[config.mk]
export PLATFORM = ihp-sg13g2
export DESIGN_NAME = audio_stream_reader
export DESIGN_NICKNAME = d
export VERILOG_FILES = /design/src/rtl/audio_stream_reader_pkg.sv /design/src/rtl/audio_stream_reader_tick_gen.sv /design/src/rtl/audio_stream_reader.sv
export SDC_FILE = /design/constraint.sdc
export NUM_CORES = 1
export LEC_CHECK = 0
export ABC_AREA = 1
export BUFFER_PORTS_ARGS = -buffer_cell sg13g2_buf_1
export CORE_UTILIZATION = 55
export DETAILED_ROUTE_END_ITERATION = 8
export HOLD_SLACK_MARGIN = 0.06
export PLACE_DENSITY = 0.82
export SLEW_MARGIN = 20
export SYNTH_ARGS = -nofsm -noshare
export SYNTH_HDL_FRONTEND = slang
export SYNTH_HIERARCHICAL = 1
export SYNTH_SLANG_ARGS = --single-unit
[constraint.sdc]
create_clock -name clk -period 2.7 [get_ports clk]
set_input_delay 0.54 -clock clk [delete_from_list [all_inputs] [get_ports clk]]
set_output_delay 0.54 -clock clk [all_outputs]
set_load 0.02 [all_outputs]
[src/rtl/audio_stream_reader_pkg.sv]
// Shared types and constants for the SD-card audio refill/playback path.
package audio_stream_reader_pkg;

  typedef enum logic [1:0] {
    R_IDLE = 2'd0,
    R_REQ  = 2'd1,
    R_XFER = 2'd2,
    R_DONE = 2'd3
  } refill_state_t;

  localparam int unsigned BLOCK_BYTES_DEF = 512;
  localparam logic [7:0]  SILENCE_DEF     = 8'h80;

  function automatic logic [15:0] sat_inc16(input logic [15:0] v);
    return (v == 16'hFFFF) ? v : v + 16'd1;
  endfunction

endpackage

[src/rtl/audio_stream_reader_tick_gen.sv]
// Free-running strobe generator: one-cycle tick every DIV cycles while enabled.
module audio_stream_reader_tick_gen #(
  parameter int unsigned DIV = 2083
) (
  input  logic clk,
  input  logic reset_n,
  input  logic enable,
  output logic tick
);

  localparam int unsigned CW = (DIV > 1) ? $clog2(DIV) : 1;
  localparam logic [CW-1:0] LAST = CW'(DIV - 1);

  logic [CW-1:0] cnt;

  always_ff @(posedge clk or negedge reset_n) begin
    if (!reset_n) begin
      cnt <= '0;
    end else if (!enable || cnt == LAST) begin
      cnt <= '0;
    end else begin
      cnt <= cnt + 1'b1;
    end
  end

  assign tick = enable && (cnt == LAST);

endmodule

[src/rtl/audio_stream_reader.sv]
// Keeps the audio sample FIFO topped up from SD block reads and pops one
// sample per playback tick towards the PWM stage.
module audio_stream_reader
  import audio_stream_reader_pkg::*;
#(
  parameter int unsigned CLK_HZ       = 100_000_000,
  parameter int unsigned SAMPLE_HZ    = 48_000,
  parameter int unsigned FIFO_DEPTH   = 2048,
  parameter int unsigned BLOCK_BYTES  = BLOCK_BYTES_DEF,
  parameter int unsigned REFILL_LEVEL = 1024,
  parameter logic [7:0]  SILENCE      = SILENCE_DEF
) (
  input  logic                          clk,
  input  logic                          reset_n,
  input  logic                          enable,
  input  logic [31:0]                   start_addr,
  input  logic [31:0]                   end_addr,
  input  logic                          sd_ready,
  input  logic                          sd_byte_available,
  output logic                          sd_rd,
  output logic [31:0]                   sd_adr,
  input  logic [$clog2(FIFO_DEPTH)-1:0] fifo_count,
  input  logic                          fifo_full,
  input  logic                          fifo_empty,
  input  logic [7:0]                    fifo_dout,
  output logic                          fifo_wr_en,
  output logic                          fifo_rd_en,
  output logic [7:0]                    sample_out,
  output logic                          sample_valid,
  output logic                          playing,
  output logic [15:0]                   underrun_count,
  output logic                          overflow
);

  localparam int unsigned DIV   = CLK_HZ / SAMPLE_HZ;
  localparam int unsigned CNT_W = $clog2(FIFO_DEPTH);
  localparam int unsigned BC_W  = $clog2(BLOCK_BYTES) + 1;
  localparam logic [CNT_W-1:0] REFILL_LVL = CNT_W'(REFILL_LEVEL);
  localparam logic [BC_W-1:0]  BLOCK_LAST = BC_W'(BLOCK_BYTES);
  localparam logic [31:0]      ADR_STEP   = 32'(BLOCK_BYTES);

  logic          enable_d;
  logic          enable_rise;
  logic [31:0]   start_lat;
  logic          tick;
  logic          vld_p1;
  refill_state_t state, state_next;
  logic [BC_W-1:0] byte_cnt;
  logic [31:0]   adr_sum;
  logic [31:0]   adr_next;

  assign enable_rise = enable && !enable_d;

  // Enable edge detection and play state
  always_ff @(posedge clk or negedge reset_n) begin
    if (!reset_n) begin
      enable_d <= 1'b0;
      playing  <= 1'b0;
    end else begin
      enable_d <= enable;
      playing  <= enable && (playing || enable_rise);
    end
  end

  always_ff @(posedge clk) begin
    if (enable_rise) begin
      start_lat <= start_addr;
    end
  end

  audio_stream_reader_tick_gen #(
    .DIV(DIV)
  ) u_tick (
    .clk     (clk),
    .reset_n (reset_n),
    .enable  (playing),
    .tick    (tick)
  );

  // Stage p0: tick issues the pop; stage p1: FIFO data is valid and captured
  always_ff @(posedge clk or negedge reset_n) begin
    if (!reset_n) begin
      fifo_rd_en     <= 1'b0;
      vld_p1         <= 1'b0;
      sample_out     <= SILENCE;
      sample_valid   <= 1'b0;
      underrun_count <= '0;
    end else begin
      fifo_rd_en   <= tick && !fifo_empty;
      vld_p1       <= fifo_rd_en;
      sample_valid <= 1'b0;
      if (!playing) begin
        sample_out <= SILENCE;
      end else if (vld_p1) begin
        sample_out   <= fifo_dout;
        sample_valid <= 1'b1;
      end else if (tick && fifo_empty) begin
        sample_out     <= SILENCE;
        sample_valid   <= 1'b1;
        underrun_count <= sat_inc16(underrun_count);
      end
    end
  end

  always_ff @(posedge clk or negedge reset_n) begin
    if (!reset_n) begin
      state <= R_IDLE;
    end else begin
      state <= state_next;
    end
  end

  // The controller cannot abort, so a started block always runs to completion
  always_comb begin
    state_next = state;
    sd_rd      = 1'b0;
    fifo_wr_en = 1'b0;
    unique case (state)
      R_IDLE: begin
        if (playing && fifo_count <= REFILL_LVL && sd_ready) begin
          state_next = R_REQ;
        end
      end
      R_REQ: begin
        sd_rd = 1'b1;
        if (!sd_ready) begin
          state_next = R_XFER;
        end
      end
      R_XFER: begin
        fifo_wr_en = sd_byte_available && !fifo_full;
        if (byte_cnt == BLOCK_LAST && sd_ready) begin
          state_next = R_DONE;
        end
      end
      R_DONE: begin
        state_next = R_IDLE;
      end
      default: begin
        state_next = R_IDLE;
      end
    endcase
  end

  assign adr_sum  = sd_adr + ADR_STEP;
  assign adr_next = (adr_sum >= end_addr) ? start_lat : adr_sum;

  always_ff @(posedge clk or negedge reset_n) begin
    if (!reset_n) begin
      byte_cnt <= '0;
      overflow <= 1'b0;
      sd_adr   <= '0;
    end else begin
      if (state == R_REQ) begin
        byte_cnt <= '0;
      end else if (state == R_XFER && sd_byte_available && byte_cnt != BLOCK_LAST) begin
        byte_cnt <= byte_cnt + 1'b1;
      end
      if (state == R_XFER && sd_byte_available && fifo_full) begin
        overflow <= 1'b1;
      end
      if (enable_rise) begin
        sd_adr <= start_addr;
      end else if (state == R_DONE) begin
        sd_adr <= adr_next;
      end
    end
  end

endmodule

[ihp-sg13g2_excerpts/config.mk]
# From ihp-sg13g2/config.mk (excerpt)
# The design's config.mk overrides what is set with ?=.
export DONT_USE_CELLS += \
sg13g2_lgcp_1 \
sg13g2_sighold \
sg13g2_slgcp_1 \
sg13g2_dfrbp_2
export IO_PLACER_V ?= Metal2
export IO_PLACER_H ?= Metal3
export CORE_MARGIN ?= 17.5
export PLACE_DENSITY ?= 0.65
export MIN_ROUTING_LAYER    ?= Metal2
export MAX_ROUTING_LAYER    ?= Metal5
[ihp-sg13g2_excerpts/tech.lef]
# From ihp-sg13g2/lef/sg13g2_tech.lef (excerpt)
LAYER Metal1
  TYPE ROUTING ;
  DIRECTION HORIZONTAL ;
  PITCH 0.42 ;
  WIDTH 0.16 ;
END Metal1
LAYER Metal2
  TYPE ROUTING ;
  DIRECTION VERTICAL ;
  PITCH 0.48 ;
  WIDTH 0.20 ;
END Metal2
LAYER Metal3
  TYPE ROUTING ;
  DIRECTION HORIZONTAL ;
  PITCH 0.42 ;
  WIDTH 0.20 ;
END Metal3
LAYER Metal4
  TYPE ROUTING ;
  DIRECTION VERTICAL ;
  PITCH 0.48 ;
  WIDTH 0.20 ;
END Metal4
LAYER Metal5
  TYPE ROUTING ;
  DIRECTION HORIZONTAL ;
  PITCH 0.42 ;
  WIDTH 0.20 ;
END Metal5
# From ihp-sg13g2/lef/sg13g2_stdcell.lef (excerpt)
SITE CoreSite
  CLASS CORE ;
  SIZE 0.48 BY 3.78 ;
END CoreSite
[ihp-sg13g2_excerpts/setRC.tcl]
# From ihp-sg13g2/setRC.tcl (excerpt)
# kohm/um and pF/um, for estimates until the routed wires are extracted.
set_layer_rc -layer Metal2 -resistance 2.53519E-03 -capacitance 1.69121E-04
set_layer_rc -layer Metal3 -resistance 1.54329E-03 -capacitance 1.82832E-04
set_layer_rc -layer Metal4 -resistance 6.31424E-04 -capacitance 1.66454E-04
set_layer_rc -layer Metal5 -resistance 6.84051E-04 -capacitance 8.57431E-05
set_wire_rc -signal -resistance 2.07259E-03 -capacitance 1.73072E-04
set_wire_rc -clock -resistance 2.48603E-03 -capacitance 1.44812E-04
[ihp-sg13g2_excerpts/cells.lib]
/* An excerpt, not the whole library; the values are those that the flow read. Cells: for some kinds
   of gate, the type with the most total area after synthesis (run 1). Some cells of the worst setup
   path after synthesis (run 1) are included. Delay tables are given for some arcs of that path, cut
   to the rows and columns near its slews and loads. Of an arc's conditions, only those that set its
   delay on the path are kept. Other cells, attributes and tables are omitted. */
/* ihp-sg13g2/lib/sg13g2_stdcell_typ_1p20V_25C.lib */
library (sg13g2_stdcell_typ_1p20V_25C) {
  delay_model : table_lookup;
  capacitive_load_unit (1,pf);
  leakage_power_unit : "1pW";
  time_unit : "1ns";
  voltage_unit : "1V";
  input_threshold_pct_fall : 50;
  input_threshold_pct_rise : 50;
  nom_temperature : 25;
  nom_voltage : 1.2;
  output_threshold_pct_fall : 50;
  output_threshold_pct_rise : 50;
  slew_lower_threshold_pct_fall : 20;
  slew_lower_threshold_pct_rise : 20;
  slew_upper_threshold_pct_fall : 80;
  slew_upper_threshold_pct_rise : 80;
  operating_conditions (sg13g2_stdcell_typ_1p20V_25C) {
    process : 1;
    temperature : 25;
    voltage : 1.2;
  }
  lu_table_template (TIMING_DELAY_7x7ds1) {
    variable_1 : input_net_transition;
    variable_2 : total_output_net_capacitance;
  }
  cell (sg13g2_dfrbpq_1) {
    area : 48.9888;
    cell_leakage_power : 510.516;
    pin (Q) {
      direction : "output";
      function : "IQ";
      timing () {
        related_pin : "CLK";
        timing_sense : non_unate;
        timing_type : rising_edge;
        cell_rise (TIMING_DELAY_7x7ds1) {
          index_1 ("0.0186, 0.0966");
          index_2 ("0.0234, 0.039, 0.0648");
          values ( \
            "0.221556, 0.264872, 0.336742", \
            "0.259702, 0.303134, 0.374646" \
          );
        }
      }
    }
    pin (CLK) {
      direction : "input";
      capacitance : 0.00276968;
    }
    pin (D) {
      direction : "input";
      capacitance : 0.00141962;
    }
    pin (RESET_B) {
      direction : "input";
      capacitance : 0.00508666;
    }
    ff (IQ,IQN) {
      clear : "RESET_B'";
      clocked_on : "CLK";
      next_state : "D";
    }
  }
  cell (sg13g2_inv_16) {
    area : 34.4736;
    pin (Y) {
      direction : "output";
      function : "!(A)";
      timing () {
        related_pin : "A";
        timing_sense : negative_unate;
        timing_type : combinational;
        cell_rise (TIMING_DELAY_7x7ds1) {
          index_1 ("0.0186, 0.0966, 0.174");
          index_2 ("0.001, 0.3744");
          values ( \
            "0.0190126, 0.0883984", \
            "0.0333817, 0.130561", \
            "0.0403469, 0.16409" \
          );
        }
      }
    }
    pin (A) {
      direction : "input";
      capacitance : 0.0435406;
    }
  }
  cell (sg13g2_nand2_1) {
    area : 7.2576;
    cell_leakage_power : 81.2456;
    pin (Y) {
      direction : "output";
      function : "!(A*B)";
    }
    pin (A) {
      direction : "input";
      capacitance : 0.00288593;
    }
    pin (B) {
      direction : "input";
      capacitance : 0.00297812;
    }
  }
  cell (sg13g2_nand4_1) {
    area : 10.8864;
    pin (Y) {
      direction : "output";
      function : "!(A*B*C*D)";
      timing () {
        related_pin : "C";
        timing_sense : negative_unate;
        timing_type : combinational;
        cell_fall (TIMING_DELAY_7x7ds1) {
          index_1 ("0.0186, 0.0966");
          index_2 ("0.001, 0.0234");
          values ( \
            "0.0791897, 0.257114", \
            "0.10484, 0.287102" \
          );
        }
      }
    }
    pin (A) {
      direction : "input";
      capacitance : 0.00287103;
    }
    pin (B) {
      direction : "input";
      capacitance : 0.00301034;
    }
    pin (C) {
      direction : "input";
      capacitance : 0.00302907;
    }
    pin (D) {
      direction : "input";
      capacitance : 0.00299934;
    }
  }
  cell (sg13g2_nor2_1) {
    area : 7.2576;
    cell_leakage_power : 82.9235;
    pin (Y) {
      direction : "output";
      function : "!(A+B)";
    }
    pin (A) {
      direction : "input";
      capacitance : 0.00304068;
    }
    pin (B) {
      direction : "input";
      capacitance : 0.00291906;
    }
  }
  cell (sg13g2_nor3_2) {
    area : 16.3296;
    pin (Y) {
      direction : "output";
      function : "!(A+B+C)";
      timing () {
        related_pin : "C";
        timing_sense : negative_unate;
        timing_type : combinational;
        cell_rise (TIMING_DELAY_7x7ds1) {
          index_1 ("0.0186, 0.0966, 0.174");
          index_2 ("0.001, 0.0468, 0.078");
          values ( \
            "0.0462979, 0.253526, 0.390759", \
            "0.0695274, 0.282839, 0.420789", \
            "0.0837911, 0.313448, 0.451341" \
          );
        }
      }
    }
    pin (A) {
      direction : "input";
      capacitance : 0.00575969;
    }
    pin (B) {
      direction : "input";
      capacitance : 0.0057518;
    }
    pin (C) {
      direction : "input";
      capacitance : 0.00557185;
    }
  }
  cell (sg13g2_xor2_1) {
    area : 14.5152;
    pin (X) {
      direction : "output";
      function : "(A^B)";
      timing () {
        related_pin : "B";
        timing_sense : positive_unate;
        timing_type : combinational;
        when : "!A";
        cell_rise (TIMING_DELAY_7x7ds1) {
          index_1 ("0.0966, 0.174, 0.3294");
          index_2 ("0.001, 0.0234");
          values ( \
            "0.106176, 0.236836", \
            "0.127468, 0.258204", \
            "0.158904, 0.289961" \
          );
        }
      }
    }
    pin (A) {
      direction : "input";
      capacitance : 0.00574527;
    }
    pin (B) {
      direction : "input";
      capacitance : 0.00513561;
    }
  }
}
Word-level counts from Yosys, hierarchy flattened

Index checks and enable logic that the tools add are counted.

Input port bits: 90
Bits in registers: 118
Memories: 0
Memory bits (writable): 0
Output and inout bits: 62
Latch bits: 0
Memory bits (read-only): 0

Bitwise logic cells: 2
Reduce and logical (&&, ||, !) cells: 23
Add/sub/neg operators: 4
$mul: 0
Eq/ne operators: 11
Order comparisons: 2
Multiplexer cells: 18
Div/mod/pow operators: 0
Shifts and indexed selects: 0

Operator list:

| cell                                                             | count |
|---|---|
| 32-bit 2-to-1 mux                                                | 3 |
| 32-bit by 10-bit adder with 32-bit output, second input constant | 1 |
| 32-bit greater-or-equal comparator                               | 1 |
| 8-bit 2-to-1 mux                                                 | 3 |
| 10-bit 2-to-1 mux                                                | 2 |
| 16-bit by 1-bit adder with 16-bit output, second input constant  | 1 |
| 16-bit equality test, second input constant                      | 1 |
| 12-bit by 1-bit adder with 12-bit output, second input constant  | 1 |
| 12-bit equality test, second input constant                      | 1 |
| 1-bit logical AND                                                | 12 |
| 12-bit 2-to-1 mux                                                | 1 |
| 11-bit less-or-equal comparator, second input constant           | 1 |
| 10-bit by 1-bit adder with 10-bit output, second input constant  | 1 |
| 10-bit equality test, second input constant                      | 1 |
| 10-bit != test, second input constant                            | 1 |
| 2-bit one-hot mux with 4 select lines                            | 1 |
| 2-bit 2-to-1 mux                                                 | 3 |
| 2-bit != test, second input constant                             | 3 |
| 1-bit 2-to-1 mux                                                 | 5 |
| 2-bit equality test, second input constant                       | 2 |
| 1-bit logical NOT                                                | 4 |
| 4-bit AND reduction                                              | 1 |
| 2-bit nonzero test                                               | 2 |
| 3-bit by 1-bit != test with 1-bit output, second input constant  | 1 |
| other kinds (5)                                                  | 7 |

Logic depth before layout (Yosys ltp)

Gate-level depths: netlist (run 1).

Word-level depth: 6
Depth in mapped cells: 33
Gate-level depth less buffers: 31

Modules after synthesis

Netlist (run 1), hierarchy kept.

By module, submodules not included:

| module                       | instances | area an instance (um2) | cells an instance |
|---|---|---|---|
| audio_stream_reader          | 1         | 10584.5                | 736 |
| audio_stream_reader_tick_gen | 1         | 1034.2                 | 65 |

Least setup slack after synthesis (run 1)

OpenSTA, ideal clock, no wires.

Path kind: register to register
Start: register sd_adr[9]
End: register sd_adr[2]
Slack: 0.157 ns
Arrival time: 2.426 ns
Clock period less this slack: 2.543 ns
Required time: 2.583 ns
Path buffers: 3
Setup time: 0.117 ns
Stages on the path, launching flop included: 23
Cell sequence: dfrbpq_1 > buf_8 > nand3_1 > nor2_2 > nand3_1 > nand3b_1 > nor2b_2 > nand4_1 > nor2_2 > nand3_1 > nor2b_2 > xnor2_1 > xor2_1 > nand4_1 > nor3_2 > nand2_2 > nand3_1 > buf_8 > nand2_2 > buf_8 > inv_16 > nand2_1 > nand2_1

Word-level cells in the longest chain between the ends: 5

RTL lines:

| what                                      | RTL line                   | RTL |
|---|---|---|
| from (decl)                               | audio_stream_reader.sv:21  | `output logic [31:0] sd_adr,` |
| from (signal assigned)                    | audio_stream_reader.sv:163 | `sd_adr <= start_addr;` |
| from (signal assigned)                    | audio_stream_reader.sv:165 | `sd_adr <= adr_next;` |
| 32-bit by 10-bit adder with 32-bit output | audio_stream_reader.sv:145 | `assign adr_sum = sd_adr + ADR_STEP;` |
| 32-bit greater-or-equal comparator        | audio_stream_reader.sv:146 | `assign adr_next = (adr_sum >= end_addr) ? start_lat : adr_sum;` |
| 32-bit 2-to-1 mux                         | audio_stream_reader.sv:146 |  |
| 32-bit 2-to-1 mux                         | audio_stream_reader.sv:164 | `end else if (state == R_DONE) begin` |
| 32-bit 2-to-1 mux                         | audio_stream_reader.sv:162 | `if (enable_rise) begin` |

Every way passes these cells. The select of a mux whose other input is x is not followed.
A chain may end at the register's enable or synchronous reset.

Worst setup path in the final report (run 1)

Start: register sd_adr[11]
End: register sd_adr[25]

Word-level cells in the longest chain between the ends: 5

RTL lines:

| what                                          | RTL line |
|---|---|
| 32-bit by 10-bit adder with 32-bit output (*) | audio_stream_reader.sv:145 |
| 32-bit greater-or-equal comparator            | audio_stream_reader.sv:146 |
| 32-bit 2-to-1 mux (*)                         | audio_stream_reader.sv:146 |
| 32-bit 2-to-1 mux (*)                         | audio_stream_reader.sv:164 |
| 32-bit 2-to-1 mux (*)                         | audio_stream_reader.sv:162 |

Every way passes the cells marked *; elsewhere a longest branch is shown, timed or not. The select of a mux whose other input is x is not followed.

The excerpt's cells in the synthesized netlist (run 1)

Instances and area:

| cell type        | count | area of all instances (um2) |
|---|---|---|
| dfrbpq_1         | 118   | 5780.7 |
| nand2_1          | 224   | 1625.7 |
| nor2_1           | 83    | 602.4 |
| xor2_1           | 7     | 101.6 |
| nand4_1          | 7     | 76.2 |
| nor3_2           | 3     | 49.0 |
| inv_16           | 1     | 34.5 |
| other types (26) | 358   | 3348.7 |
| all cells        | 801   | 11618.7 |

Slew, load and delay along the worst setup path after synthesis (run 1)

OpenSTA, ideal clock, no wires.

Path kind: register to register
Clock arrival at the launching flip-flop: 0.0000 ns

Arcs:

| cell type | pins     | transitions  | input transition (ns) | load capacitance (pF) | arc delay (ns) |
|---|---|---|---|---|---|
| dfrbpq_1  | CLK to Q | rise to rise | 0.0000                | 0.0287                | 0.2272 |
| buf_8     | A to X   | rise to rise | 0.1244                | 0.0239                | 0.1117 |
| nand3_1   | A to Y   | rise to fall | 0.0303                | 0.0083                | 0.0927 |
| nor2_2    | B to Y   | fall to rise | 0.1049                | 0.0141                | 0.1014 |
| nand3_1   | A to Y   | rise to fall | 0.0876                | 0.0095                | 0.1218 |
| nand3b_1  | A_N to Y | fall to fall | 0.1140                | 0.0131                | 0.1864 |
| nor2b_2   | A to Y   | fall to rise | 0.1432                | 0.0195                | 0.1241 |
| nand4_1   | A to Y   | rise to fall | 0.1140                | 0.0130                | 0.1890 |
| nor2_2    | B to Y   | fall to rise | 0.1840                | 0.0058                | 0.0850 |
| nand3_1   | A to Y   | rise to fall | 0.0698                | 0.0128                | 0.1362 |
| nor2b_2   | A to Y   | fall to rise | 0.1370                | 0.0051                | 0.0714 |
| xnor2_1   | B to Y   | rise to rise | 0.0596                | 0.0113                | 0.1251 |
| xor2_1    | B to X   | rise to rise | 0.1305                | 0.0031                | 0.1280 |
| nand4_1   | C to Y   | rise to fall | 0.0564                | 0.0082                | 0.1499 |
| nor3_2    | C to Y   | fall to rise | 0.1284                | 0.0060                | 0.0992 |
| nand2_2   | B to Y   | rise to fall | 0.0900                | 0.0112                | 0.0802 |
| nand3_1   | A to Y   | fall to rise | 0.0519                | 0.0087                | 0.0605 |
| buf_8     | A to X   | rise to rise | 0.0580                | 0.0378                | 0.0895 |
| nand2_2   | A to Y   | rise to fall | 0.0338                | 0.0084                | 0.0488 |
| buf_8     | A to X   | fall to fall | 0.0405                | 0.0684                | 0.0973 |
| inv_16    | A to Y   | fall to rise | 0.0414                | 0.0279                | 0.0288 |
| nand2_1   | B to Y   | rise to fall | 0.0203                | 0.0028                | 0.0433 |
| nand2_1   | A to Y   | fall to rise | 0.0347                | 0.0014                | 0.0283 |

Arrival time: 2.4259 ns
Required time: 2.5829 ns
Slack: 0.1571 ns

==> results.md, run 1 <==
* Post-placement cell area at 0.0131 mm2
* Post-DP HPWL at roughly 18,000 um
* Slew Limit Fails at 0
* Register area at between 0.005 and 0.006 mm2
* Worst-case reg-to-reg path depth at 20
* Initial core utilization at between 50% and 60%
* Minimum clock period at 2.61 ns
* Place WS at -0.0512 ns
* Row count at 38
* Clock sink count at 118
* H-tree Lvls at 5
* Wirelength per Cell at 23.0 um
* Via/cell ratio at between 5 and 6
* Chip width at 180 um
* Vias in the first global route at around 6,000
* YS warnings at 4
* Final period util at 96.8%
* Share of post-route cells with drive strength above 1 at 13.0%
* Critical path fanouts, max at 7
* Global-route wire length before repair at 38,300 um
* Kind of critical path: reg2reg
* Top Family by Delay on Critical Path: simple AND/OR/NAND/NOR gates
* DRT Pass-1 Iters at 5
* Layout Skew at slightly below 0.01 ns
* Setup Viol. Count Final at 0
* I/O pin count at 152
* Num CTS Buffers at 49
* Final setup margin at 0.0859 ns
* Synth Cell Area at between 0.01 and 0.015 mm2
* CTS tree: built
* DRT antenna net count at 0
* CP Data Required Time at 2.94 ns
* Fill count at 924
* Slew headroom at 86.0%
* CP bufs+invs at 2
* Global Route Usage Sum at 10.0%
* Pwr Density at roughly 480 mW/mm2
* Worst Tran Pin Value at about 0.35 ns
* Outcome: finished with violations
* Multi-input logic area at approximately 0.0053 mm2
* Clock Latency Late Sink at 0.37 ns
* # Taps at 0
* Worst hold path depth at 0
* Max_cap viols at 0
* Area delta synth->final at 30.9%
* Yosys reg bits at 118
* Largest net degree at the start of global routing at 17
* Main synth FF type: dfrbpq_1
* Fin. Hold Viols at 0
* Seq/Total Area, Yosys at 49.8%
* Fmax at 383 MHz
* CP startpoint kind: flop
* Clock-pin slew on the worst setup and hold paths at 0.03 ns
* Total Nets Final at 1,173
* 1st-iter DRT viols at 425
* Failing checks: max-fanout violations
* Synth Instances at 801
* Hold_buf cts at 0
* # DRC at 0
* Slowest stage cell, crit path: dfrbpq_2
* Syn Area/Cell at roughly 15 um2
* CP Capture Type: flop
* Max-fanout violation count at 1
* Core area at 0.0208 mm2
* Worst path cell trace: nand3_1 -> nor2_2 -> nand3_1 -> nand3b_1 -> nor2b_2 -> nand4_1 -> nor2_2 -> nand3_1 -> nor2b_2 -> xnor2_1 -> xor2_1 -> nand4_1 -> nor3_2 -> nand2_2 -> nand3_1 -> buf_4 -> buf_8 -> nand2_1 -> nand2_2 -> a21oi_2
* Power, Total at 0.00728 W
* RSZ-0062 raised after global routing: true
* LEAKAGE at 466 nW
* Ant diodes at 0
* Worst-case clock buffer depth at 3
* Die area at 0.0325 mm2
* Crit path top cell by count: nand3_1
* Hold WS at 0.205 ns
* Vias post-DR at 6,060
* Max incr delay on CP at 0.20 ns
* Final GP Congestion at 0.540
* Die H at 180 um
* Crit. path cell count at 20
* Worst path arrival time at around 2.9 ns
* Grt ovf at 0
* Max IR drop VDD at 14.8 mV
* Port Buffers at ~150
* Synth unique cells at 33
* Total wire length at around 25,000 um
* Post-route cell area at 0.0152 mm2
* CTS root buffer: buf_8
* Initial antenna violation count at 0
* Worst hold path type: reg2reg
-- Yosys cell counts (8+ instances only) --
master	instances	share of area, %
inv_1	85	4.0
xnor2_1	23	2.9
nand2b_1	14	1.1
a22oi_1	18	1.7
nor4_1	8	0.75
nand2_1	224	14
dfrbpq_1	118	50
o21ai_1	21	1.6
mux2_1	9	1.4
a21oi_1	52	4.1
nor3_1	17	1.3
nand3_1	18	1.4
nor2b_1	39	3.0
buf_1	14	0.87
nor2_1	83	5.2
-- where the power goes --
group | switching (W) | internal, W
clock network | 0.000709 | 0.00176
registers | 0.000193 | 0.00278
logic | 0.00109 | 0.000750
-- cells by family (layout without fill, tap and decap cells) --
| kind of cell | after synthesis | count (layout) | share of synthesized area, % |
|---|---|---|---|
| mux | 9 | 9 | 1.41 |
| buf+inv | 110 | 369 | 6.84 |
| compound gates | 95 | 95 | 7.85 |
| simple gates | 438 | 438 | 30.3 |
| flops | 118 | 118 | 49.8 |
| xor+xnor | 30 | 30 | 3.75 |
| other cells | 1 | 32 | 0.0625 |
-- final cells by class --
type,count,area share (%)
clock buffers,49,9.89
inverters,88,3.41
tie cells,32,1.53
clock inverters,10,0.358
repair buffers,222,12.0
multi-input cells,572,34.8
flip-flops and latches,118,38.0
-- metrics by stage --
stage	utilization (%)	std cells	setup TNS, ns
floorplan	-	832	0
global placement	62.8	1017	0
detailed placement	62.8	1017	-0.265
CTS	70.3	1076	0
global route	73.1	1091	-3.32
finish	73.1	1091	0
-- what timing repair did --
action | 4_1_cts | 5_1_grt
resized for setup | 3 | 88
setup buffers | 0 | 15
pin swaps | 1 | 13
gates cloned | 0 | 0
endpoints found under the setup margin | 13 | 32
endpoints found under the hold margin | 0 | 0
-- worst reg2reg max path, stage by stage (launching register included) --
cell	delay [ns]
dfrbpq_2	0.20
nand3_1	0.14
nor2_2	0.10
nand3_1	0.09
nand3b_1	0.16
nor2b_2	0.12
nand4_1	0.16
nor2_2	0.11
nand3_1	0.15
nor2b_2	0.08
xnor2_1	0.15
xor2_1	0.14
nand4_1	0.19
nor3_2	0.15
nand2_2	0.09
nand3_1	0.10
buf_4	0.14
buf_8	0.10
nand2_1	0.07
nand2_2	0.05
a21oi_2	0.05
-- sequential cells by signal (all words and copies together) (netlist names) --
signal	cells
state	2
vld_p1	1
sample_out	8
enable_d	1
overflow	1
fifo_rd_en	1
u_tick/cnt	12
playing	1
sample_valid	1
sd_adr	32
underrun_count	16
byte_cnt	10
start_lat	32
-- cell usage in the layout (no fill, tap or decap) --
cell type  count
buf_8         41
a22oi_1       18
a21oi_2       18
and3_1         3
nor3_1        17
nor4_1         8
a21o_1         2
nor2_1        83
buf_4          1
tiehi         32
nand3_1       18
and2_1         4
inv_1         95
buf_16        18
nand2b_2       1
nor3_2         3
buf_1        208
nor2b_2        4
nand2_1      182
inv_16         1
a221oi_1       2
xor2_1         7
nand3b_1       5
buf_2          3
a21oi_1       34
nand2b_1      14
or2_1          2
o21ai_1       21
nand2_2       46
inv_4          2
xnor2_1       23
nor2_2         2
nand4_1        7
nor2b_1       39
dfrbpq_2       2
dfrbpq_1     116
mux2_1         9
-- per-layer routing --
layer   vias up  GRT usage, %  wire length [um]
Metal3      195          15.7             10800
Metal4        0         0.370              1160
Metal5        -             0                 0
Metal1     3182             -                 -
Metal2     2683          25.2             13100
-- worst paths after layout --
path                                   startpoint                            end  slack (ns)
max                        sd_adr[11]$_DFFE_PN0P_         sd_adr[25]$_DFFE_PN0P_        0.09
min                          fifo_rd_en$_DFF_PN0_               vld_p1$_DFF_PN0_        0.21
max reg2reg                sd_adr[11]$_DFFE_PN0P_         sd_adr[25]$_DFFE_PN0P_        0.09
min reg2reg                  fifo_rd_en$_DFF_PN0_               vld_p1$_DFF_PN0_        0.21
max in group asynchronous                 reset_n         sd_adr[30]$_DFFE_PN0P_        1.71
min in group asynchronous                 reset_n  underrun_count[5]$_DFFE_PN0P_        0.58
No activity file was read; power rests on OpenSTA's default activity.
==> run 2, diff against run 1 <==
--- a/config.mk
+++ b/config.mk
@@ -7,10 +7,12 @@
 export LEC_CHECK = 0
 export ABC_AREA = 1
 export BUFFER_PORTS_ARGS = -buffer_cell sg13g2_buf_1
-export CORE_UTILIZATION = 55
+export CELL_PAD_IN_SITES_DETAIL_PLACEMENT = 0
+export CELL_PAD_IN_SITES_GLOBAL_PLACEMENT = 1
+export CORE_UTILIZATION = 43
 export DETAILED_ROUTE_END_ITERATION = 8
-export HOLD_SLACK_MARGIN = 0.06
-export PLACE_DENSITY = 0.82
+export MAX_ROUTING_LAYER = Metal4
+export PLACE_DENSITY_LB_ADDON = 0.1
 export SLEW_MARGIN = 20
 export SYNTH_ARGS = -nofsm -noshare
 export SYNTH_HDL_FRONTEND = slang
==> run 2 against run 1 <==
First-iteration DRC count shrank 61%. Non-clock buffer count rose by 9. Highest routed layer unchanged. Sequential share of layout area increased by 0.52 points. Clock skew decreased by 0.0061 ns. The flow still finishes with violations (max-fanout violations).
==> results.md, run 2 (same netlist as run 1, synthesis figures left out) <==
* # DRC at 0 (unchanged)
* DRT Pass-1 Iters at 4 (was 5)
* I/O pin count at 152 (unchanged)
* Most frequent cells in the layout: buf_1, nand2_1, dfrbpq_1, inv_1, nor2_1 (unchanged)
* Total Nets Final at 1,182 (was 1,173)
* Num CTS Buffers at 49 (unchanged)
* LEAKAGE at 805 nW (was 466 nW)
* CTS tree: built (unchanged)
* Vias in the first global route at 6,048 (was 6,009)
* Max IR drop VDD at 7.48 mV (was 14.8 mV)
* R2r endpoint: sd_adr[2]$_DFFE_PN0P_ (was sd_adr[25]$_DFFE_PN0P_)
* Area delta synth->final at 29.1% (was 30.9%)
* Global Route Usage Sum at 11.6% (was 10.0%)
* Pwr Density at 474 mW/mm2 (was 479 mW/mm2)
* Fmax at 391 MHz (was 383 MHz)
* Share of post-route cells with drive strength above 1 at 8.55% (was 13.0%)
* Grt ovf at 0 (unchanged)
* CP Data Required Time at 2.95 ns (was 2.94 ns)
* Wirelength per Cell at 22.5 um (was 23.0 um)
* Outcome: finished with violations (unchanged)
* Core area at 0.0266 mm2 (was 0.0208 mm2)
* Post-route cell area at 0.0150 mm2 (was 0.0152 mm2)
* Initial core utilization at 43.7% (was 55.8%)
* Max_cap viols at 0 (unchanged)
* Row count at 43 (was 38)
* Worst Tran Pin Value at 0.349 ns (was 0.351 ns)
* Post-DP HPWL at 19,600 um (was 18,200 um)
* CP Capture Type: flop (unchanged)
* Biggest regs: sd_adr x32, start_lat x32, underrun_count x16 (unchanged)
* CTS root buffer: buf_8 (unchanged)
* Worst reg2reg startpoint: sd_adr[11]$_DFFE_PN0P_ (unchanged)
* # Taps at 0 (unchanged)
* Clock-pin slew on the worst setup and hold paths at 0.02 ns (was 0.03 ns)
* RSZ-0062 raised after global routing: true (unchanged)
* Fin Setup TNS at 0 ns (unchanged)
* Largest net degree at the start of global routing at 17 (unchanged)
* HP Start: fifo_rd_en$_DFF_PN0_ (unchanged)
* Worst-case reg-to-reg path depth at 23 (was 20)
* 1st-iter DRT viols at 165 (was 425)
* DRT antenna net count at 0 (unchanged)
* Commonest non-fill, non-tap cell in the layout: buf_1 (unchanged)
* Final period util at 94.7% (was 96.8%)
* Max-fanout violation count at 1 (unchanged)
* Kind of critical path: reg2reg (unchanged)
* Slew Limit Fails at 0 (unchanged)
* Worst hold path type: reg2reg (unchanged)
* Hold WS at 0.205 ns (about the same)
* Post-placement cell area at 0.0133 mm2 (was 0.0131 mm2)
* Via/cell ratio at 5.26 (was 5.55)
* Ant diodes at 0 (unchanged)
* Clock sink count at 118 (unchanged)
* Setup Viol. Count Final at 0 (unchanged)
* Chip width at 199 um (was 180 um)
* Fin util at 56.4% (was 73.1%)
* Total wire length at 24,800 um (was 25,100 um)
* Layout Skew at 0.00369 ns (was 0.00977 ns)
* Fin. Hold Viols at 0 (unchanged)
* Minimum clock period at 2.56 ns (was 2.61 ns)
* Hold_buf cts at 0 (unchanged)
* Clock Latency Late Sink at 0.37 ns (about the same)
* Die H at 199 um (was 180 um)
* Worst-case clock buffer depth at 3 (unchanged)
* CP startpoint kind: flop (unchanged)
* Port Buffers at 151 (unchanged)
* Failing checks: max-fanout violations (unchanged)
* Initial antenna violation count at 0 (unchanged)
* Slew headroom at 86.1% (was 86.0%)
* Worst path arrival time at 2.81 ns (was 2.86 ns)
* Hold EP: vld_p1$_DFF_PN0_ (unchanged)
* Worst hold path depth at 0 (unchanged)
* Final GP Congestion at 0.640 (was 0.540)
* Die area at 0.0398 mm2 (was 0.0325 mm2)
* Global-route wire length before repair at 38,400 um (was 38,300 um)
* H-tree Lvls at 5 (unchanged)
* Vias post-DR at 5,788 (was 6,060)
* Critical path fanouts, max at 8 (was 7)
* Flop2flop setup slack at 0.14 ns (was 0.09 ns)
==> run 2: repair_timing <==
| action | 4_1_cts | 5_1_grt |
|---|---|---|
| resized for setup | 0 | 20 |
| setup buffers | 0 | 10 |
| endpoints found under the setup margin | 0 | 29 |
==> run 2: where the power goes <==
part	switching, W	internal [W]
logic	0.00101	0.000685
clock network	0.000684	0.00176
registers	0.000185	0.00278
total	0.00188	0.00522
==> run 2: final cells by class <==
type | count | area (um2)
clock buffers | 49 | 1500
repair buffers | 231 | 1810
flip-flops and latches | 118 | 5780
clock inverters | 10 | 54.4
inverters | 88 | 519
multi-input cells | 572 | 5100
tie cells | 32 | 232
fillers | 1536 | 11600
==> run 2: worst max-delay path by stage <==
stage,from,end,slack (ns),depth (start not counted)
global placement,end_addr[3],sd_adr[16]$_DFFE_PN0P_,-0.02,32
CTS,sd_adr[11]$_DFFE_PN0P_,sd_adr[9]$_DFFE_PN0P_,0.16,23
floorplan,sd_adr[9]$_DFFE_PN0P_,sd_adr[2]$_DFFE_PN0P_,0.16,22
finish,sd_adr[11]$_DFFE_PN0P_,sd_adr[2]$_DFFE_PN0P_,0.14,23
detailed placement,end_addr[3],sd_adr[30]$_DFFE_PN0P_,0.0003,32
global route,sd_adr[9]$_DFFE_PN0P_,sd_adr[2]$_DFFE_PN0P_,-0.06,23
==> run 2: metrics by stage <==
step / instances / total power (W) / setup WS, ns
global route: 1100 / 0.00747 / -0.0634
global placement: 1031 / 0.00462 / -0.0224
detailed placement: 1031 / 0.00462 / 0.000310
floorplan: 832 / 0.00407 / 0.157
CTS: 1090 / 0.00710 / 0.158
finish: 1100 / 0.00711 / 0.144
==> run 2: critical path, stage by stage (launching register included) <==
cell,delay (ns)
dfrbpq_1,0.17
nand3_1,0.13
nor2_2,0.09
nand3_1,0.12
nand3b_1,0.16
nor2b_2,0.12
nand4_1,0.19
nor2_2,0.12
nand3_1,0.14
nand3b_1,0.15
xnor2_1,0.12
inv_1,0.07
nand2_2,0.04
nand4_1,0.14
nor3_2,0.13
nand2_2,0.08
nand3_1,0.08
buf_1,0.09
nand2_2,0.05
buf_8,0.10
inv_16,0.03
buf_8,0.06
nand2_2,0.05
nand2_2,0.03
==> run 2: per-layer routing <==
layer | GRT usage, % | wire [um]
Metal2 | 19.8 | 13000
Metal3 | 14.2 | 11600
Metal4 | 0 | 197
Metal5 | - | 0
==> run 3, diff against run 2 <==
--- a/config.mk
+++ b/config.mk
@@ -5,11 +5,10 @@
 export SDC_FILE = /design/constraint.sdc
 export NUM_CORES = 1
 export LEC_CHECK = 0
-export ABC_AREA = 1
 export BUFFER_PORTS_ARGS = -buffer_cell sg13g2_buf_1
 export CELL_PAD_IN_SITES_DETAIL_PLACEMENT = 0
 export CELL_PAD_IN_SITES_GLOBAL_PLACEMENT = 1
-export CORE_UTILIZATION = 43
+export CORE_UTILIZATION = 45
 export DETAILED_ROUTE_END_ITERATION = 8
 export MAX_ROUTING_LAYER = Metal4
 export PLACE_DENSITY_LB_ADDON = 0.1
==> run 3 against run 2 <==
The run still ends with max-fanout violations unresolved. Count of clock-buffer cells in the layout unchanged. Sequential power decreased by 2%. Cell area grew 5.2%. Clock skew increased by 0.0068 ns. Largest cell class is now multi-input combinational cells.
==> results.md, run 3 <==
* Outcome: finished with violations (unchanged)
* Failing checks: max-fanout violations (unchanged)
* Initial core utilization at 46.0% (was 43.7%)
* DRT Pass-1 Iters at 4 (unchanged)
* YS warnings at 4 (unchanged)
* Final GP Congestion at 0.658 (was 0.640)
* CP Capture Type: flop (unchanged)
* Slew headroom at 83.3% (was 86.1%)
* 1st-iter DRT viols at 450 (was 165)
* Clock sink count at 118 (unchanged)
* Hold EP: vld_p1$_DFF_PN0_ (unchanged)
* Die H at 205 um (was 199 um)
* Vias in the first global route at 6,861 (was 6,048)
* Fin. Hold Viols at 0 (unchanged)
* Synth Instances at 808 (was 801)
* Initial antenna violation count at 0 (unchanged)
* Worst Tran Pin Value at 0.419 ns (was 0.349 ns)
* Post-CTS setup buffer count at 0 (unchanged)
* Setup Viol. Count Final at 0 (unchanged)
* Global Route Usage Sum at 13.1% (was 11.6%)
* Fin Setup TNS at 0 ns (unchanged)
* Fill count at 1,614 (was 1,536)
* Via/cell ratio at 6.14 (was 5.26)
* Global-route wire length before repair at 46,100 um (was 38,400 um)
* Wirelength per Cell at 27.5 um (was 22.5 um)
* Yosys reg bits at 118 (unchanged)
* Worst path arrival time at 2.71 ns (was 2.81 ns)
* Ant diodes at 0 (unchanged)
* # resized after CTS at 0 (unchanged)
* I/O pin count at 152 (unchanged)
* # Taps at 0 (unchanged)
* Commonest non-fill, non-tap cell in the layout: buf_1 (unchanged)
* Share of post-route cells with drive strength above 1 at 5.99% (was 8.55%)
* Post-DP HPWL at 22,900 um (was 19,600 um)
* Main synth FF type: dfrbpq_1 (unchanged)
* Worst-case reg-to-reg path depth at 14 (was 23)
* Vias post-DR at 6,559 (was 5,788)
* Ranking of synthesized cells by area: dfrbpq_1, mux2_1, o21ai_1 (was dfrbpq_1, nand2_1, nor2_1)
* CTS tree: built (unchanged)
* CP Data Required Time at 2.94 ns (was 2.95 ns)
* Seq/Total Area, Yosys at 44.6% (was 49.8%)
* Post-synth top area cell: dfrbpq_1 (unchanged)
* Pwr Density at 430 mW/mm2 (was 474 mW/mm2)
* Clock-pin slew on the worst setup and hold paths at 0.03 ns (was 0.02 ns)
* Port Buffers at 151 (unchanged)
* Worst hold path type: reg2reg (unchanged)
* HP Start: fifo_rd_en$_DFF_PN0_ (unchanged)
* Hold WS at 0.203 ns (was 0.205 ns)
* Max IR drop VDD at 9.85 mV (was 7.48 mV)
* Layout Skew at 0.0105 ns (was 0.00369 ns)
* Yosys top cell area share at 44.6% (was 49.8%)
* DRT antenna net count at 0 (unchanged)
* Slew Limit Fails at 0 (unchanged)
* Kind of critical path: reg2reg (unchanged)
* Synth unique cells at 37 (was 33)
* Num CTS Buffers at 49 (unchanged)
* CTS root buffer: buf_8 (unchanged)
* Minimum clock period at 2.47 ns (was 2.56 ns)
* Cell with the most instances after synthesis: dfrbpq_1 (was nand2_1)
* Largest net degree at the start of global routing at 17 (unchanged)
* Biggest regs: sd_adr x32, start_lat x32, underrun_count x16 (unchanged)
* Row count at 44 (was 43)
* Worst hold path depth at 0 (unchanged)
* # DRC at 0 (unchanged)
* Worst reg2reg startpoint: sd_adr[15]$_DFFE_PN0P_ (was sd_adr[11]$_DFFE_PN0P_)
* Synth cell count leaders: dfrbpq_1, nor2_1, o21ai_1, mux2_1, nand2_1 (was nand2_1, dfrbpq_1, inv_1, nor2_1, a21oi_1)
* Grt ovf at 0 (unchanged)
* Hold_buf cts at 0 (unchanged)
* Total Nets Final at 1,150 (was 1,182)
* Total wire length at 29,400 um (was 24,800 um)
* Clock Latency Late Sink at 0.37 ns (about the same)
* Most frequent cells in the layout: buf_1, dfrbpq_1, nor2_1, inv_1, o21ai_1 (was buf_1, nand2_1, dfrbpq_1, inv_1, nor2_1)
* Flop2flop setup slack at 0.23 ns (was 0.14 ns)
* Fmax at 404 MHz (was 391 MHz)
* Final cell count without fillers at 1,068 (was 1,100)
* H-tree Lvls at 5 (unchanged)
* RSZ-0062 raised after global routing: false (was true)
* Max-fanout violation count at 1 (unchanged)
* Cell Count Post-Placement at 1,009 (was 1,031)
* Final period util at 91.7% (was 94.7%)
* LEAKAGE at 853 nW (was 805 nW)
* Syn Area/Cell at 16.1 um2 (was 14.5 um2)
* Synth Cell Area at 0.0130 mm2 (was 0.0116 mm2)
* Die area at 0.0419 mm2 (was 0.0398 mm2)
* Chip width at 205 um (was 199 um)
* CP startpoint kind: flop (unchanged)
* Max_cap viols at 0 (unchanged)
* Core area at 0.0282 mm2 (was 0.0266 mm2)
* R2r endpoint: sd_adr[30]$_DFFE_PN0P_ (was sd_adr[2]$_DFFE_PN0P_)
* Area delta synth->final at 21.7% (was 29.1%)
* Critical path fanouts, max at 8 (unchanged)
* Worst-case clock buffer depth at 3 (unchanged)
run 3: changes by cell type in the layout (fill, tap and decap cells not counted), moves of 22 or more:
| cell | change |
|---|---|
| mux2_1 | +43 |
| nand3_1 | +23 |
| nor2_1 | -22 |
| o21ai_1 | +35 |
| nand2_1 | -166 |
| inv_1 | -38 |
run 3: critical path, stage by stage, from the launching register on:
cell and delay, ns:
dfrbpq_1 0.25, and4_1 0.22, nand4_1 0.26, buf_2 0.17
nor2_1 0.14, a21oi_1 0.10, o21ai_1 0.12, nand3_1 0.17
nor4_2 0.16, a21o_2 0.20, buf_2 0.15, buf_1 0.15
nor3_1 0.07, a21oi_1 0.09, nand4_1 0.10
run 3: final cells by class:
cell class,instances,area [um2],share of cell area (%)
clock buffers,49,1500,9.53
clock inverters,10,54.4,0.345
inverters,47,256,1.62
multi-input cells,585,6300,39.9
flip-flops and latches,118,5780,36.6
tie cells,32,232,1.47
repair buffers,227,1660,10.5
run 3: logic make-up after synthesis:
logic type	synth area share (%)
and+or+nand+nor	23.1
AOI/OAI and AO/OA	13.1
DFF	44.6
buffers and inverters	6.81
muxes	7.28
xor gates and xnor gates	5.04
other	0.0560
run 3: where the power goes:
part           total, W  switching, W  internal [W]
sequential      0.00290      0.000195       0.00271
combinational   0.00141      0.000851      0.000558
clock           0.00248      0.000717       0.00176
total           0.00679       0.00176       0.00503
run 3: through the flow:
| stage | area [um2] | worst slack [ns] | utilization [%] | total power, W |
|---|---|---|---|---|
| after floorplan | 13200 | 0.518 | - | 0.00397 |
| after global placement | 14200 | 0.290 | 50.5 | 0.00430 |
| after detailed placement | 14200 | 0.254 | 50.5 | 0.00432 |
| after CTS | 15800 | 0.236 | 56.0 | 0.00682 |
| after global routing | 15800 | 0.00171 | 56.0 | 0.00712 |
| final | 15800 | 0.225 | 56.0 | 0.00679 |
run 3: how the worst max path moves through the flow:
stage / start / endpoint / slack, ns / depth (start not counted)
2_1_floorplan: sd_adr[12]$_DFFE_PN0P_ / sd_adr[6]$_DFFE_PN0P_ / 0.52 / 15
3_3_place_gp: sd_adr[13]$_DFFE_PN0P_ / sd_adr[19]$_DFFE_PN0P_ / 0.29 / 14
3_5_place_dp: sd_adr[12]$_DFFE_PN0P_ / sd_adr[30]$_DFFE_PN0P_ / 0.25 / 14
4_1_cts: sd_adr[12]$_DFFE_PN0P_ / sd_adr[30]$_DFFE_PN0P_ / 0.24 / 14
5_1_grt: sd_adr[15]$_DFFE_PN0P_ / sd_adr[30]$_DFFE_PN0P_ / 0.002 / 14
6_report: sd_adr[15]$_DFFE_PN0P_ / sd_adr[30]$_DFFE_PN0P_ / 0.23 / 14
run 3: routing by layer:
layer   track usage (%)  share of wire (%)  routed length [um]  vias up
Metal5                -                  0                   0        -
Metal1                -                  -                   -     3421
Metal2             22.5                 50               14700     2983
Metal4            0.382                2.9                 860        0
Metal3             15.7                 47               13800      155
